===== config.mk =====
export PLATFORM = asap7
export DESIGN_NAME = multi_lift_ctrl
export DESIGN_NICKNAME = d
export VERILOG_FILES = /design/src/rtl/lift_pkg.sv /design/src/rtl/lift_car.sv /design/src/rtl/multi_lift_ctrl.sv
export SDC_FILE = /design/constraint.sdc
export NUM_CORES = 1
export LEC_CHECK = 0
export ABC_AREA = 1
export BUFFER_PORTS_ARGS = -buffer_cell BUFx2_ASAP7_75t_R
export CAP_MARGIN = 20
export CORE_ASPECT_RATIO = 0.75
export CORE_MARGIN = 1.5
export CORE_UTILIZATION = 40
export CORNER = TC
export CTS_BUF_LIST = BUFx8_ASAP7_75t_R
export DETAILED_ROUTE_END_ITERATION = 16
export PLACE_DENSITY = 0.58
export SYNTH_ARGS = -nofsm -noshare
export SYNTH_HDL_FRONTEND = slang
export SYNTH_SLANG_ARGS = --single-unit

===== constraint.sdc =====
# times in ps, capacitances in fF
create_clock -name clk -period 680 [get_ports clk]
set_clock_uncertainty 5 [all_clocks]
set_input_delay 170 -clock clk [delete_from_list [all_inputs] [get_ports clk]]
set_output_delay 170 -clock clk [all_outputs]
set_load 2 [all_outputs]

===== src/rtl/lift_pkg.sv =====
`default_nettype none
// ============================================================================
//  Module      : lift_pkg
//  Description : Shared types and helpers for the multi-car lift controller.
//                Door/direction/car-state encodings and bitmap scan helpers.
//  Revision    : 1.0  initial release
// ============================================================================
package lift_pkg;

    // Largest supported building; bitmap helpers work on this fixed width.
    localparam int c_MAX_FLOORS = 64;

    typedef enum logic [1:0] {
        DOOR_CLOSED = 2'b00,
        DOOR_OPEN   = 2'b01,
        DOOR_HELD   = 2'b10
    } door_t;

    typedef enum logic [1:0] {
        DIR_IDLE = 2'b00,
        DIR_UP   = 2'b01,
        DIR_DOWN = 2'b10
    } dir_t;

    typedef enum logic [1:0] {
        ST_IDLE   = 2'd0,
        ST_MOVING = 2'd1,
        ST_DOOR   = 2'd2,
        ST_ESTOP  = 2'd3
    } car_state_t;

    // True if any bit strictly above 'floor' is set.
    function automatic logic any_above(input logic [c_MAX_FLOORS-1:0] bitmap,
                                       input int floor);
        logic r;
        r = 1'b0;
        for (int i = 0; i < c_MAX_FLOORS; i++) begin
            if (i > floor && bitmap[i]) r = 1'b1;
        end
        return r;
    endfunction

    // True if any bit strictly below 'floor' is set.
    function automatic logic any_below(input logic [c_MAX_FLOORS-1:0] bitmap,
                                       input int floor);
        logic r;
        r = 1'b0;
        for (int i = 0; i < c_MAX_FLOORS; i++) begin
            if (i < floor && bitmap[i]) r = 1'b1;
        end
        return r;
    endfunction

    function automatic logic floor_in_range(input int floor, input int num_floors);
        return floor < num_floors;
    endfunction

    function automatic int floor_dist(input int a, input int b);
        return (a > b) ? (a - b) : (b - a);
    endfunction

endpackage
`default_nettype wire


===== src/rtl/lift_car.sv =====
`default_nettype none
// ============================================================================
//  Module      : lift_car
//  Description : One lift car: pending-stop bitmap, SCAN direction logic,
//                move/door timers and emergency-stop freeze.
//  Ports       : clk, i_rst_n (async, active-low)
//                i_set_mask  - floors to add to the bitmap this edge
//                i_estop     - emergency stop level
//                o_floor / o_door / o_dir / o_requests - car status
//  Revision    : 1.0  initial release
// ============================================================================
module lift_car
    import lift_pkg::*;
#(
    parameter int NUM_FLOORS  = 8,
    parameter int MOVE_CYCLES = 2,
    parameter int DOOR_CYCLES = 3,
    parameter int FW          = $clog2(NUM_FLOORS)
) (
    input  logic                  clk,
    input  logic                  i_rst_n,
    input  logic [NUM_FLOORS-1:0] i_set_mask,
    input  logic                  i_estop,
    output logic [FW-1:0]         o_floor,
    output door_t                 o_door,
    output dir_t                  o_dir,
    output logic [NUM_FLOORS-1:0] o_requests
);

    localparam int c_TMAX = (MOVE_CYCLES > DOOR_CYCLES) ? MOVE_CYCLES : DOOR_CYCLES;
    localparam int c_TW   = $clog2(c_TMAX + 1);
    localparam logic [c_TW-1:0] c_MOVE_LAST = c_TW'(MOVE_CYCLES - 1);
    localparam logic [c_TW-1:0] c_DOOR_LAST = c_TW'(DOOR_CYCLES - 1);
    localparam logic [FW-1:0]   c_TOP       = FW'(NUM_FLOORS - 1);

    car_state_t             r_state, w_state_nxt;
    car_state_t             r_saved, w_saved_nxt;   // state frozen by e-stop
    logic [FW-1:0]          r_floor, w_floor_nxt;
    dir_t                   r_dir,   w_dir_nxt;
    logic [c_TW-1:0]        r_timer, w_timer_nxt;
    logic [NUM_FLOORS-1:0]  r_req,   w_req_nxt;

    logic [NUM_FLOORS-1:0]   w_pend, w_here, w_step_hot;
    logic [FW-1:0]           w_step;
    logic                    w_at_end;
    logic [c_MAX_FLOORS-1:0] w_rest64;
    logic                    w_rest_up, w_rest_dn;
    logic                    w_has_up, w_has_dn;
    int                      w_d_up, w_d_dn;

    // Requests arriving this edge are always stored, whatever the state.
    assign w_pend   = r_req | i_set_mask;
    assign w_step   = (r_dir == DIR_UP) ? (r_floor + 1'b1) : (r_floor - 1'b1);
    assign w_at_end = (r_dir == DIR_IDLE) ||
                      (r_dir == DIR_UP   && r_floor == c_TOP) ||
                      (r_dir == DIR_DOWN && r_floor == '0);

    always_comb begin
        w_here              = '0;
        w_here[r_floor]     = 1'b1;
        w_step_hot          = '0;
        w_step_hot[w_step]  = 1'b1;
        w_rest64            = '0;
        w_rest64[NUM_FLOORS-1:0] = w_pend & ~w_here;
    end

    assign w_rest_up = any_above(w_rest64, int'(r_floor));
    assign w_rest_dn = any_below(w_rest64, int'(r_floor));

    // Nearest pending stop on each side, for the departure direction from
    // rest. Ascending scan: first hit above and last hit below are nearest.
    always_comb begin
        w_has_up = 1'b0;
        w_has_dn = 1'b0;
        w_d_up   = 0;
        w_d_dn   = 0;
        for (int f = 0; f < NUM_FLOORS; f++) begin
            if (r_req[f]) begin
                if (f > int'(r_floor) && !w_has_up) begin
                    w_has_up = 1'b1;
                    w_d_up   = f - int'(r_floor);
                end
                if (f < int'(r_floor)) begin
                    w_has_dn = 1'b1;
                    w_d_dn   = int'(r_floor) - f;
                end
            end
        end
    end

    // State register
    always_ff @(posedge clk or negedge i_rst_n) begin
        if (!i_rst_n) begin
            r_state <= ST_IDLE;
            r_saved <= ST_IDLE;
            r_floor <= '0;
            r_dir   <= DIR_IDLE;
            r_timer <= '0;
            r_req   <= '0;
        end else begin
            r_state <= w_state_nxt;
            r_saved <= w_saved_nxt;
            r_floor <= w_floor_nxt;
            r_dir   <= w_dir_nxt;
            r_timer <= w_timer_nxt;
            r_req   <= w_req_nxt;
        end
    end

    // Next-state logic
    always_comb begin
        w_state_nxt = r_state;
        w_saved_nxt = r_saved;
        w_floor_nxt = r_floor;
        w_dir_nxt   = r_dir;
        w_timer_nxt = r_timer;
        w_req_nxt   = w_pend;

        if (r_state == ST_ESTOP) begin
            // Timers and position stay frozen; resume exactly where we were.
            if (!i_estop) w_state_nxt = r_saved;
        end else if (i_estop) begin
            w_state_nxt = ST_ESTOP;
            w_saved_nxt = r_state;
        end else begin
            case (r_state)
                ST_IDLE: begin
                    if (r_req[r_floor]) begin
                        w_state_nxt = ST_DOOR;
                        w_timer_nxt = '0;
                        w_req_nxt   = w_pend & ~w_here;
                    end else if (w_has_up || w_has_dn) begin
                        w_state_nxt = ST_MOVING;
                        w_timer_nxt = '0;
                        // Equal distance on both sides departs upward.
                        w_dir_nxt   = (w_has_up && (!w_has_dn || w_d_up <= w_d_dn))
                                      ? DIR_UP : DIR_DOWN;
                    end else begin
                        w_dir_nxt   = DIR_IDLE;
                    end
                end
                ST_MOVING: begin
                    if (r_timer != c_MOVE_LAST) begin
                        w_timer_nxt = r_timer + 1'b1;
                    end else if (w_at_end) begin
                        // Nothing can lie beyond the shaft ends; park safely.
                        w_state_nxt = ST_IDLE;
                        w_dir_nxt   = DIR_IDLE;
                        w_timer_nxt = '0;
                    end else begin
                        w_floor_nxt = w_step;
                        w_timer_nxt = '0;
                        if (w_pend[w_step]) begin
                            w_state_nxt = ST_DOOR;
                            w_req_nxt   = w_pend & ~w_step_hot;
                        end
                    end
                end
                ST_DOOR: begin
                    w_req_nxt = w_pend & ~w_here;
                    if (w_pend[r_floor]) begin
                        // Fresh call for this landing keeps the door open.
                        w_timer_nxt = '0;
                    end else if (r_timer != c_DOOR_LAST) begin
                        w_timer_nxt = r_timer + 1'b1;
                    end else begin
                        w_timer_nxt = '0;
                        if ((r_dir == DIR_UP && w_rest_up) ||
                            (r_dir == DIR_DOWN && w_rest_dn)) begin
                            w_state_nxt = ST_MOVING;
                        end else if (r_dir == DIR_UP && w_rest_dn) begin
                            w_state_nxt = ST_MOVING;
                            w_dir_nxt   = DIR_DOWN;
                        end else if (r_dir == DIR_DOWN && w_rest_up) begin
                            w_state_nxt = ST_MOVING;
                            w_dir_nxt   = DIR_UP;
                        end else begin
                            w_state_nxt = ST_IDLE;
                            w_dir_nxt   = DIR_IDLE;
                        end
                    end
                end
                default: w_state_nxt = ST_IDLE;
            endcase
        end
    end

    // Output logic: door is a pure function of state and frozen state.
    always_comb begin
        o_door = DOOR_CLOSED;
        case (r_state)
            ST_DOOR:  o_door = DOOR_OPEN;
            ST_ESTOP: o_door = (r_saved == ST_MOVING) ? DOOR_CLOSED : DOOR_HELD;
            default:  o_door = DOOR_CLOSED;
        endcase
    end

    assign o_floor    = r_floor;
    assign o_dir      = r_dir;
    assign o_requests = r_req;

endmodule
`default_nettype wire


===== src/rtl/multi_lift_ctrl.sv =====
`default_nettype none
// ============================================================================
//  Module      : multi_lift_ctrl
//  Description : N-car lift controller. Nearest-car hall-call dispatcher with
//                valid/ready handshake feeding per-car SCAN controllers.
//  Ports       : clk, reset (async, active-low)
//                hall_valid/hall_floor/hall_ready - shared hall call
//                car_call_valid/car_call_floor    - per-car cab calls
//                emergency_stop, full_capacity    - per-car levels
//                current_floor, door, direction, requests - packed status
//  Revision    : 1.0  initial release
// ============================================================================
module multi_lift_ctrl
    import lift_pkg::*;
#(
    parameter int NUM_CARS    = 2,
    parameter int NUM_FLOORS  = 8,
    parameter int MOVE_CYCLES = 2,
    parameter int DOOR_CYCLES = 3,
    parameter int FW          = $clog2(NUM_FLOORS)
) (
    input  logic                           clk,
    input  logic                           reset,
    input  logic                           hall_valid,
    input  logic [FW-1:0]                  hall_floor,
    output logic                           hall_ready,
    input  logic [NUM_CARS-1:0]            car_call_valid,
    input  logic [NUM_CARS*FW-1:0]         car_call_floor,
    input  logic [NUM_CARS-1:0]            emergency_stop,
    input  logic [NUM_CARS-1:0]            full_capacity,
    output logic [NUM_CARS*FW-1:0]         current_floor,
    output logic [NUM_CARS*2-1:0]          door,
    output logic [NUM_CARS*2-1:0]          direction,
    output logic [NUM_CARS*NUM_FLOORS-1:0] requests
);

    logic [NUM_CARS-1:0]   w_eligible;
    logic [FW-1:0]         w_floor [NUM_CARS];
    logic [NUM_FLOORS-1:0] w_req   [NUM_CARS];
    door_t                 w_door  [NUM_CARS];
    dir_t                  w_dir   [NUM_CARS];
    logic [NUM_FLOORS-1:0] w_hall_hot;
    logic                  w_in_range, w_absorb, w_found, w_take;
    int                    w_win, w_best;

    assign w_eligible = ~emergency_stop & ~full_capacity;
    assign hall_ready = |w_eligible;
    assign w_in_range = floor_in_range(int'(hall_floor), NUM_FLOORS);

    always_comb begin
        w_hall_hot = '0;
        if (w_in_range) w_hall_hot[hall_floor] = 1'b1;
    end

    // Absorb check and nearest eligible car; strict '<' in ascending order
    // leaves ties with the lowest index.
    always_comb begin
        w_absorb = 1'b0;
        w_found  = 1'b0;
        w_win    = 0;
        w_best   = 0;
        for (int i = 0; i < NUM_CARS; i++) begin
            if (w_in_range && w_req[i][hall_floor]) w_absorb = 1'b1;
            if (w_eligible[i] &&
                (!w_found || floor_dist(int'(w_floor[i]), int'(hall_floor)) < w_best)) begin
                w_found = 1'b1;
                w_win   = i;
                w_best  = floor_dist(int'(w_floor[i]), int'(hall_floor));
            end
        end
    end

    // Out-of-range or already-pending calls still complete the handshake.
    assign w_take = hall_valid && hall_ready && w_in_range && !w_absorb;

    for (genvar i = 0; i < NUM_CARS; i++) begin : g_car
        logic [FW-1:0]         w_cc_floor;
        logic [NUM_FLOORS-1:0] w_cc_hot;
        logic [NUM_FLOORS-1:0] w_set;

        assign w_cc_floor = car_call_floor[i*FW +: FW];

        always_comb begin
            w_cc_hot = '0;
            if (car_call_valid[i] && floor_in_range(int'(w_cc_floor), NUM_FLOORS))
                w_cc_hot[w_cc_floor] = 1'b1;
        end

        assign w_set = w_cc_hot | ((w_take && (w_win == i)) ? w_hall_hot : '0);

        lift_car #(
            .NUM_FLOORS  (NUM_FLOORS),
            .MOVE_CYCLES (MOVE_CYCLES),
            .DOOR_CYCLES (DOOR_CYCLES),
            .FW          (FW)
        ) u_car (
            .clk        (clk),
            .i_rst_n    (reset),
            .i_set_mask (w_set),
            .i_estop    (emergency_stop[i]),
            .o_floor    (w_floor[i]),
            .o_door     (w_door[i]),
            .o_dir      (w_dir[i]),
            .o_requests (w_req[i])
        );

        assign current_floor[i*FW +: FW]                 = w_floor[i];
        assign door[i*2 +: 2]                            = w_door[i];
        assign direction[i*2 +: 2]                       = w_dir[i];
        assign requests[i*NUM_FLOORS +: NUM_FLOORS]      = w_req[i];
    end

endmodule
`default_nettype wire


==> impl_results.md, run 1 <==
- Status: finished, final reports clean
- VDD IR max: approximately 0.0022 V
- Crit path from: hall_floor[0]
- First-pass GRT wire length: around 3500 um
- CP Data Arrival Time: 657 ps
- Startpoint Class: primary input
- Fin. Hold Viols: 0
- Antenna-violating nets left: 0
- Die H: 16.0 um
- Post-Route WL: about 2300 um
- Die area: approximately 320 um2
- Area of the mapped netlist: around 89 um2
- Post-synth top area share: between 10% and 20%
- Top cells by area, synth: DFFASRHQNx1, NAND2x1, NOR2x1, AOI21x1, AO21x1
- Footprint of the multi-input gates: 66.5 um2
- DR iter-0 viols: 150
- Tmin final: 631 ps
- Power Dens Cells: 12,800 mW/mm2
- CP peak stage delay: roughly 47 ps
- RePlAce Congestion: 0.606
- Worst hold path type: flip-flop to flip-flop
- Fin. max-slew vios: 0
- Post-synthesis sequential area ratio: 16.1%
- FF-to-FF path depth: 19
- Slew Limit Headroom: around 41%
- Max-cap violations: 0
- First drt pass iteration count: 4
- Placement Rows: between 40 and 50
- Place WS: -1.69 ps
- Design Area, Final: 98.0 um2
- WL per Instance: about 2.3 um
- Vias in the first global route: between 6,000 and 7,000
- Leak Pwr: 68.4 nW
- Clock slew at reported path FFs: roughly 17 ps
- GRT Total Usage: 8.70%
- Share of layout cells above drive strength 1: around 22%
- RR Endpoint: g_car[0].u_car.o_dir[0]
- Combinational power share: a little over four fifths
- Max Fanout on Critical Path: 8
- Hold Crit Depth: 1
- Initial Util: between 40 and 50%
- Post-CTS sizing: 0
- Maximum clock path buffer count: 2
- Cell mode on critical path: NAND2x1
- Clk Latency, worst-skew pair: slightly below 50 ps
- Hold endpoint: g_car[1].u_car.r_timer[1]
- Detailed-route DRC error count: 0
- Sw Ratio: slightly below 60%
- Port Buffers: between 40 and 50
- Sequential Power Share: 11.6%
- Sequence of cells on the critical path: BUFx2 -> AND2x2 -> FAx1 -> FAx1 -> AOI21x1 -> NAND2x1 -> AND2x2 -> AOI21x1 -> OAI21x1 -> AOI21x1 -> NAND2x1 -> NAND2x1 -> NAND2x1 -> NAND2x2 -> NOR3x1 -> NOR2x2 -> NAND2x2 -> NAND2x2 -> NOR3x1 -> NOR2x1
- RSZ-0062 raised after global routing: no
- Post-DP Area: 96.9 um2
- Reg2reg setup slack: roughly 120 ps
- DPL Wire Length: roughly 1900 um
- Synth Instances: between 800 and 900
- Setup WS post-layout: between 40 and 50 ps
- Area delta synth->final: 9.57%
- Largest net degree at the start of global routing: 39
- Via count: just under 8,000
- CTS sink cnt: 38
- Worst slew pin tran: ~190 ps
- Via density: 7.37
- Register Area: ~14 um2
- Setup violators final: 0
- Overflow after GRT: 0
- Crit end category: flip-flop
- Top Ports: between 40 and 50
- Die span in x: 20.3 um
- Switch Pwr: just over 700 uW
- # nets final: between 900 and 1,000
- Most frequent cells in the layout: INVx1, NAND2x1, NOR2x1
- CTS tree: done
- Count of cell types in the netlist: 35
- Num CTS Buffers: 5
- Core region area: roughly 220 um2
- Syn Area/Cell: between 0.1 and 0.15 um2
- CTS Hold Bufs: 0
- Postcts setup bufs: 0
- Max stage delay cell, worst path: FAx1
- Synth Warn #: 1
- # fillers: around 1,300
- Clock power frac: under 10%
- FF+latch count, synth: 38
- # H-tree levels: 2
- Most common cell after layout, fill and taps aside: INVx1
- Critical path required time: 707 ps
- Period Utilization, post-route: between 90% and 100%
- Root Buffer: BUFx8
- Antenna Cells: 0
- Cell Int Power: 531 uW
- Reg-to-reg startpoint: g_car[0].u_car.o_floor[2]
- Largest area contributor in the netlist: DFFASRHQNx1
- Hold path start: g_car[1].u_car.r_timer[1]
- Hold WS: slightly above 50 ps
- Fmax: between 1500 and 2000 MHz
- Crit Path Class: primary input to flip-flop
-- through the flow --
| stage | util [%] | TNS [ps] | cells | power, mW |
|---|---|---|---|---|
| after floorplan | - | 0 | 898 | 1.04 |
| after global placement | 44.3 | 0 | 1035 | 1.19 |
| after detailed placement | 44.3 | -4.00 | 1035 | 1.19 |
| after CTS | 44.8 | 0 | 1042 | 1.25 |
| after global routing | 44.8 | 0 | 1042 | 1.31 |
| final | 44.8 | 0 | 1042 | 1.25 |
-- kinds of logic after synthesis --
kind of cell | share of synthesized area, %
AND/OR/NAND/NOR | 38.8
buffers and inverters | 9.47
flip-flops | 16.1
XOR/XNOR | 2.54
AO/OA/AOI/OAI | 31.9
adder cells (fa/ha/maj) | 1.14
other | 0.0489
-- worst max path at each step --
stage,cells after the start,endpoint,slack [ps]
2_1_floorplan,21,g_car[0].u_car.o_dir[1],5
3_3_place_gp,20,g_car[0].u_car.o_dir[0],6
3_5_place_dp,20,g_car[0].u_car.o_dir[0],-2
4_1_cts,20,g_car[0].u_car.o_dir[0],54
5_1_grt,20,g_car[0].u_car.r_state[0],27
6_report,20,g_car[0].u_car.o_dir[0],49
-- state kept, by name, indices dropped and copies added (netlist names) --
| name | count |
|---|---|
| g_car.u_car.o_requests | 16 |
| g_car.u_car.r_timer | 4 |
| g_car.u_car.r_state | 4 |
| g_car.u_car.r_saved | 4 |
| g_car.u_car.o_dir | 4 |
| g_car.u_car.o_floor | 6 |
-- cells in the mapped netlist --
master,count
OA211x2,4
AOI221x1,2
XNOR2x2,5
NAND2x1,116
OR2x2,1
AOI22x1,5
BUFx6f,2
OR3x1,25
NOR2x1,115
AOI21x1,75
NOR2x2,5
BUFx3,3
BUFx2,13
NAND3x1,9
AO32x1,6
NOR3x1,9
AO22x1,6
AND2x2,63
DFFASRHQNx1,38
FAx1,5
AOI211x1,1
TIEHIx1,1
AO21x1,78
OA21x2,29
XOR2x1,2
NAND2x2,4
AO221x1,2
INVx3,2
OAI21x1,50
OAI22x1,4
AND3x1,29
INVx2,13
BUFx4f,4
XOR2x2,7
INVx1,128
-- critical path, delay by kind of cell --
family | cells | cell delay [ps]
simple gates | 13 | 267
compound gates | 4 | 120
fa+ha+maj | 2 | 76
buf+inv | 1 | 18
-- final cells by class --
| type | count | share of cell area [%] |
|---|---|---|
| tie | 38 | 1.70 |
| clock buffer | 6 | 1.07 |
| inverter | 143 | 6.63 |
| multi-input combinational | 657 | 67.9 |
| clock inverter | 1 | 0.0744 |
| tap | 94 | 2.80 |
| timing repair buffer | 65 | 5.15 |
| sequential | 38 | 14.7 |
-- power by group through the flow --
stage,logic [mW],clock network (mW),registers [mW]
after global routing,1.10,0.0583,0.148
final,1.05,0.0553,0.145
after floorplan,0.904,0,0.137
after global placement,1.05,0,0.147
after detailed placement,1.04,0,0.147
after CTS,1.05,0.0560,0.145
-- layer usage --
metal	global-route usage, %	up-vias	wire length, um	share of wire [%]
M7	0	-	0	0
M4	2.15	36	271	12
M2	24.9	4235	1100	47
M5	0.991	0	29	1.2
M1	-	2915	-	-
M3	14.3	495	951	40
M6	0	0	0	0
Power figures use the tool's default switching activity.
==> run 2, diff against run 1 <==
- CORE_MARGIN: 1.5 -> 1
- SKIP_CTS_REPAIR_TIMING: unset -> 1
==> impl_results.md, run 2 (same netlist as run 1, synthesis figures left out) <==
- Setup violators final: 0 (unchanged)
- Antenna Cells: 0 (unchanged)
- Wl on M2: 1090 um (was 1100 um)
- Top Ports: 49 (unchanged)
- Area delta synth->final: 9.45% (was 9.57%)
- Num CTS Buffers: 5 (unchanged)
- Worst hold path type: flip-flop to flip-flop (unchanged)
- CP peak stage delay: 48 ps (was 47 ps)
- Status: finished, final reports clean (unchanged)
- Core region area: 219 um2 (unchanged)
- Overflow after GRT: 0 (unchanged)
- Share of layout cells above drive strength 1: 21.5% (was 21.6%)
- Die H: 15.0 um (was 16.0 um)
- # H-tree levels: 2 (unchanged)
- Largest net degree at the start of global routing: 39 (unchanged)
- Max Fanout on Critical Path: 8 (unchanged)
- Fin. max-slew vios: 0 (unchanged)
- Vias in the first global route: 6,523 (was 6,531)
- Post-DP Area: 96.7 um2 (was 96.9 um2)
- Hold path start: g_car[1].u_car.r_timer[1] (unchanged)
- CTS sink cnt: 38 (unchanged)
- DPL Wire Length: 1880 um (was 1920 um)
- DR iter-0 viols: 152 (was 150)
- Period Utilization, post-route: 91.0% (was 92.8%)
- Clk Latency, worst-skew pair: 50 ps (was 49 ps)
- Clock slew at reported path FFs: 17 ps (about the same)
- Root Buffer: BUFx8 (unchanged)
- Via density: 7.27 (was 7.37)
- Hold WS: 51.9 ps (was 50.7 ps)
- Hold Crit Depth: 1 (unchanged)
- Reg2reg setup slack: 123 ps (was 118 ps)
- Detailed-route DRC error count: 0 (unchanged)
- Most frequent cells in the layout: INVx1, NAND2x1, NOR2x1 (unchanged)
- Max-cap violations: 0 (unchanged)
- Tmin final: 619 ps (was 631 ps)
- Sequence of cells on the critical path: BUFx2 -> AND2x2 -> FAx1 -> FAx1 -> AOI21x1 -> NAND2x1 -> AND2x2 -> AOI21x1 -> OAI21x1 -> AOI21x1 -> NAND2x1 -> NAND2x1 -> NAND2x1 -> OAI21x1 -> NOR2x1 -> AOI21x1 -> NOR2x1 -> INVx2 -> NOR3x1 -> NOR2x1 (was BUFx2 -> AND2x2 -> FAx1 -> FAx1 -> AOI21x1 -> NAND2x1 -> AND2x2 -> AOI21x1 -> OAI21x1 -> AOI21x1 -> NAND2x1 -> NAND2x1 -> NAND2x1 -> NAND2x2 -> NOR3x1 -> NOR2x2 -> NAND2x2 -> NAND2x2 -> NOR3x1 -> NOR2x1)
- First-pass GRT wire length: 3530 um (was 3550 um)
- Design Area, Final: 97.9 um2 (was 98.0 um2)
- Crit Path Class: primary input to flip-flop (unchanged)
- Reg-to-reg startpoint: g_car[0].u_car.o_floor[1] (was g_car[0].u_car.o_floor[2])
- GRT Total Usage: 9.70% (was 8.70%)
- Crit end category: flip-flop (unchanged)
- CTS tree: done (unchanged)
- Slew Limit Headroom: 42.6% (was 41.2%)
- M4 wire length: 248 um (was 271 um)
- Final total power: 1.25 mW (about the same)
- Initial Util: 40.9% (unchanged)
- Power Dens Cells: 12,800 mW/mm2 (about the same)
- RR Endpoint: g_car[0].u_car.o_dir[1] (was g_car[0].u_car.o_dir[0])
- Hold endpoint: g_car[1].u_car.r_timer[1] (unchanged)
- First drt pass iteration count: 6 (was 4)
- Max stage delay cell, worst path: AOI21x1 (was FAx1)
- Die span in x: 19.3 um (was 20.3 um)
- Fmax: 1620 MHz (was 1590 MHz)
- CP Data Arrival Time: 646 ps (was 657 ps)
- WL per Instance: 2.22 um (was 2.25 um)
- Most common cell after layout, fill and taps aside: INVx1 (unchanged)
- VDD IR max: 0.00220 V (was 0.00221 V)
- # nets final: 969 (was 971)
- Worst slew pin tran: 184 ps (was 188 ps)
- Antenna-violating nets left: 0 (unchanged)
- Setup TNS: 0 ps (unchanged)
- RePlAce Congestion: 0.628 (was 0.606)
- Critical path required time: 707 ps (about the same)
- Leak Pwr: 68.3 nW (was 68.4 nW)
- FF-to-FF path depth: 18 (was 19)
- Port Buffers: 48 (unchanged)
- Via count: 7,568 (was 7,681)
- Placement Rows: 47 (unchanged)
- Startpoint Class: primary input (unchanged)
- Fin. Hold Viols: 0 (unchanged)
- Post-Route WL: 2310 um (was 2350 um)
- RSZ-0062 raised after global routing: no (unchanged)
- Maximum clock path buffer count: 2 (unchanged)
- Detail Route M3 WL: 941 um (was 951 um)
- Max reg flops: 16 (unchanged)
- Die area: 288 um2 (was 323 um2)
[run 2: cell types whose count changed in the layout (fill, tap and decap cells not counted), sizes merged]
cell,delta
INV,+1
BUF,-2
[run 2: layer usage]
layer,vias to the layer above,share of wire (%),GRT usage [%]
M5,0,1.4,1.23
M6,0,0,0
M1,2910,-,-
M3,465,41,16.0
M2,4149,47,28.1
M7,-,0,0
M4,44,11,2.17
[run 2: worst max path at each step]
stage | endpoint | from | cells past startpoint | slack (ps)
4_1_cts | g_car[0].u_car.o_dir[1] | hall_floor[0] | 20 | 65
3_3_place_gp | g_car[0].u_car.r_state[0] | hall_floor[0] | 19 | 16
3_5_place_dp | g_car[0].u_car.o_dir[1] | hall_floor[0] | 20 | 10
6_report | g_car[0].u_car.o_dir[1] | hall_floor[0] | 20 | 61
2_1_floorplan | g_car[0].u_car.o_dir[1] | hall_floor[0] | 21 | 5
5_1_grt | g_car[0].u_car.o_dir[0] | hall_floor[0] | 22 | 44
[run 2: cell type report]
type	count	area, um2
Timing Repair Buffer	63	4.87
Sequential cell	38	14.4
Inverter	143	6.50
Clock buffer	6	1.05
Tap cell	94	2.74
Multi-Input combinational cell	657	66.5
Tie cell	38	1.66
Fill cell	1236	121
Clock inverter	2	0.146
[run 2: worst max-delay path, delay by kind of cell]
family | cells | cell delay, ps
adders and majority gates | 2 | 62
buffers and inverters | 2 | 42
AOI/OAI and AO/OA | 6 | 147
and+or+nand+nor | 10 | 219
[run 2: report_power, final]
group          switching, mW  internal, mW
registers             0.0391         0.108
logic                  0.655         0.393
clock network         0.0261        0.0311
[run 2: stage by stage]
stage               util (%)  setup WS (ps)  cells
finish                  44.8           60.9   1041
global route            44.8           43.9   1041
CTS                     44.8           65.3   1041
detailed placement      44.2           9.79   1033
global placement        44.2           16.5   1033
floorplan                  -           5.30    898
==> run 3, diff against run 2 <==
- RECOVER_POWER: unset -> 100
==> impl_results.md, run 3 (same netlist as run 1, synthesis figures left out) <==
- Setup WS post-layout: 45.0 ps (was 60.9 ps)
- GRT Total Usage: 9.70% (unchanged)
- Sw Ratio: 57.6% (was 57.5%)
- Placement Rows: 47 (unchanged)
- Initial Util: 40.9% (unchanged)
- Post-DP Area: 96.7 um2 (unchanged)
- Fin. max-slew vios: 0 (unchanged)
- Root Buffer: BUFx8 (unchanged)
- Largest net degree at the start of global routing: 39 (unchanged)
- Sequential Power Share: 11.7% (about the same)
- Clock slew at reported path FFs: 17 ps (about the same)
- Via count: 7,633 (was 7,568)
- Die area: 288 um2 (unchanged)
- Startpoint Class: primary input (unchanged)
- Crit path from: hall_floor[0] (unchanged)
- Hold path start: g_car[1].u_car.r_timer[1] (unchanged)
- Place WS: 9.79 ps (unchanged)
- Clock power frac: 4.6% (about the same)
- Max reg flops: 16 (unchanged)
- Slew Limit Headroom: 43.3% (was 42.6%)
- Antenna Cells: 0 (unchanged)
- Max-cap violations: 0 (unchanged)
- Area delta synth->final: 9.05% (was 9.45%)
- Final total power: 1.25 mW (about the same)
- Post-Route WL: 2320 um (was 2310 um)
- M4 wire length: 248 um (unchanged)
- Crit end category: flip-flop (unchanged)
- Detailed-route DRC error count: 0 (unchanged)
- Die H: 15.0 um (unchanged)
- Cell Int Power: 529 uW (was 532 uW)
- Wl on M2: 1090 um (about the same)
- Period Utilization, post-route: 93.4% (was 91.0%)
- Maximum clock path buffer count: 2 (unchanged)
- VDD IR max: 0.00220 V (about the same)
- Detail Route M3 WL: 943 um (was 941 um)
- DR iter-0 viols: 147 (was 152)
- Max Fanout on Critical Path: 8 (unchanged)
- Setup violators final: 0 (unchanged)
- Reg-to-reg startpoint: g_car[0].u_car.o_floor[1] (unchanged)
- Design Area, Final: 97.5 um2 (was 97.9 um2)
- # H-tree levels: 2 (unchanged)
- RePlAce Congestion: 0.628 (unchanged)
- RSZ-0062 raised after global routing: no (unchanged)
- CP Data Arrival Time: 662 ps (was 646 ps)
- Port Buffers: 48 (unchanged)
- Worst hold path type: flip-flop to flip-flop (unchanged)
- Clk Latency, worst-skew pair: 50 ps (about the same)
- Core region area: 219 um2 (unchanged)
- CTS tree: done (unchanged)
- First drt pass iteration count: 4 (was 6)
- Crit Path Class: primary input to flip-flop (unchanged)
- Tmin final: 635 ps (was 619 ps)
- Leak Pwr: 67.7 nW (was 68.3 nW)
- Die span in x: 19.3 um (unchanged)
- Via density: 7.33 (was 7.27)
- First-pass GRT wire length: 3530 um (unchanged)
- Top Ports: 49 (unchanged)
- Fmax: 1570 MHz (was 1620 MHz)
- WL per Instance: 2.23 um (was 2.22 um)
- Overflow after GRT: 0 (unchanged)
- Worst slew pin tran: 182 ps (was 184 ps)
- Status: finished, final reports clean (unchanged)
- Setup TNS: 0 ps (unchanged)
- Final Util: 44.6% (was 44.8%)
- Vias in the first global route: 6,523 (unchanged)
- Combinational power share: 83.7% (about the same)
- Most common cell after layout, fill and taps aside: INVx1 (unchanged)
- Antenna-violating nets left: 0 (unchanged)
- # fillers: 1,242 (was 1,236)
- Critical path required time: 707 ps (about the same)
- Most frequent cells in the layout: INVx1, NOR2x1, NAND2x1 (was INVx1, NAND2x1, NOR2x1)
- DPL Wire Length: 1880 um (unchanged)
- Switch Pwr: 718 uW (was 720 uW)
- Num CTS Buffers: 5 (unchanged)
- Share of layout cells above drive strength 1: 20.9% (was 21.5%)
- Power Dens Cells: 12,800 mW/mm2 (about the same)
- Fin. Hold Viols: 0 (unchanged)
- # nets final: 969 (unchanged)
- CTS sink cnt: 38 (unchanged)
[run 3: final cells by class]
class	instances	area [um2]	share of cell area, %
Timing Repair Buffer	63	4.77	4.89
Sequential cell	38	14.4	14.8
Tie cell	38	1.66	1.70
Inverter	143	6.47	6.64
Clock inverter	2	0.146	0.149
Tap cell	94	2.74	2.81
Clock buffer	6	1.05	1.08
Multi-Input combinational cell	657	66.3	68.0
[run 3: path summary, 6_finish.rpt]
check,endpoint,slack (ps),cells past startpoint
worst max-delay path,g_car[0].u_car.o_dir[0],45,20
worst min-delay path,g_car[1].u_car.r_timer[1],52,1
worst max register to register,g_car[0].u_car.o_dir[0],108,18
worst min register to register,g_car[1].u_car.r_timer[1],52,1
max in group asynchronous,g_car[0].u_car.o_floor[0],484,1
min in group asynchronous,g_car[1].u_car.r_saved[1],148,1
[run 3: power groups by stage]
stage / logic [mW] / registers (mW) / clock network, mW
global placement: 1.04 / 0.148 / 0
floorplan: 0.904 / 0.137 / 0
detailed placement: 1.04 / 0.149 / 0
global route: 1.09 / 0.149 / 0.0606
finish: 1.04 / 0.146 / 0.0572
CTS: 1.05 / 0.147 / 0.0583
[run 3: layer usage]
layer / vias up / track usage (%) / share of wire (%)
M5: 0 / 1.23 / 1.5
M1: 2912 / - / -
M2: 4201 / 28.1 / 47
M3: 476 / 16.0 / 41
M6: 0 / 0 / 0
M7: - / 0 / 0
M4: 44 / 2.17 / 11
[run 3: per-stage QoR]
| step | instances | hold slack, ps |
|---|---|---|
| after floorplan | 898 | 49.8 |
| after global placement | 1033 | 52.2 |
| after detailed placement | 1033 | 51.5 |
| after CTS | 1041 | 52.1 |
| after global routing | 1041 | 55.0 |
| final | 1041 | 51.9 |
[run 3: critical path, stage by stage]
cell     delay (ps)
BUFx2            23
AND2x2           26
FAx1             27
FAx1             35
AOI21x1          28
NAND2x1          16
AND2x2           25
AOI21x1          20
OAI21x1          24
AOI21x1          48
AOI21x1          38
INVx2            17
NAND2x1          16
NAND2x1          20
NOR3x1           16
NOR2x1           30
NAND2x2          13
NAND2x1          28
NOR3x1           24
NOR2x1           12
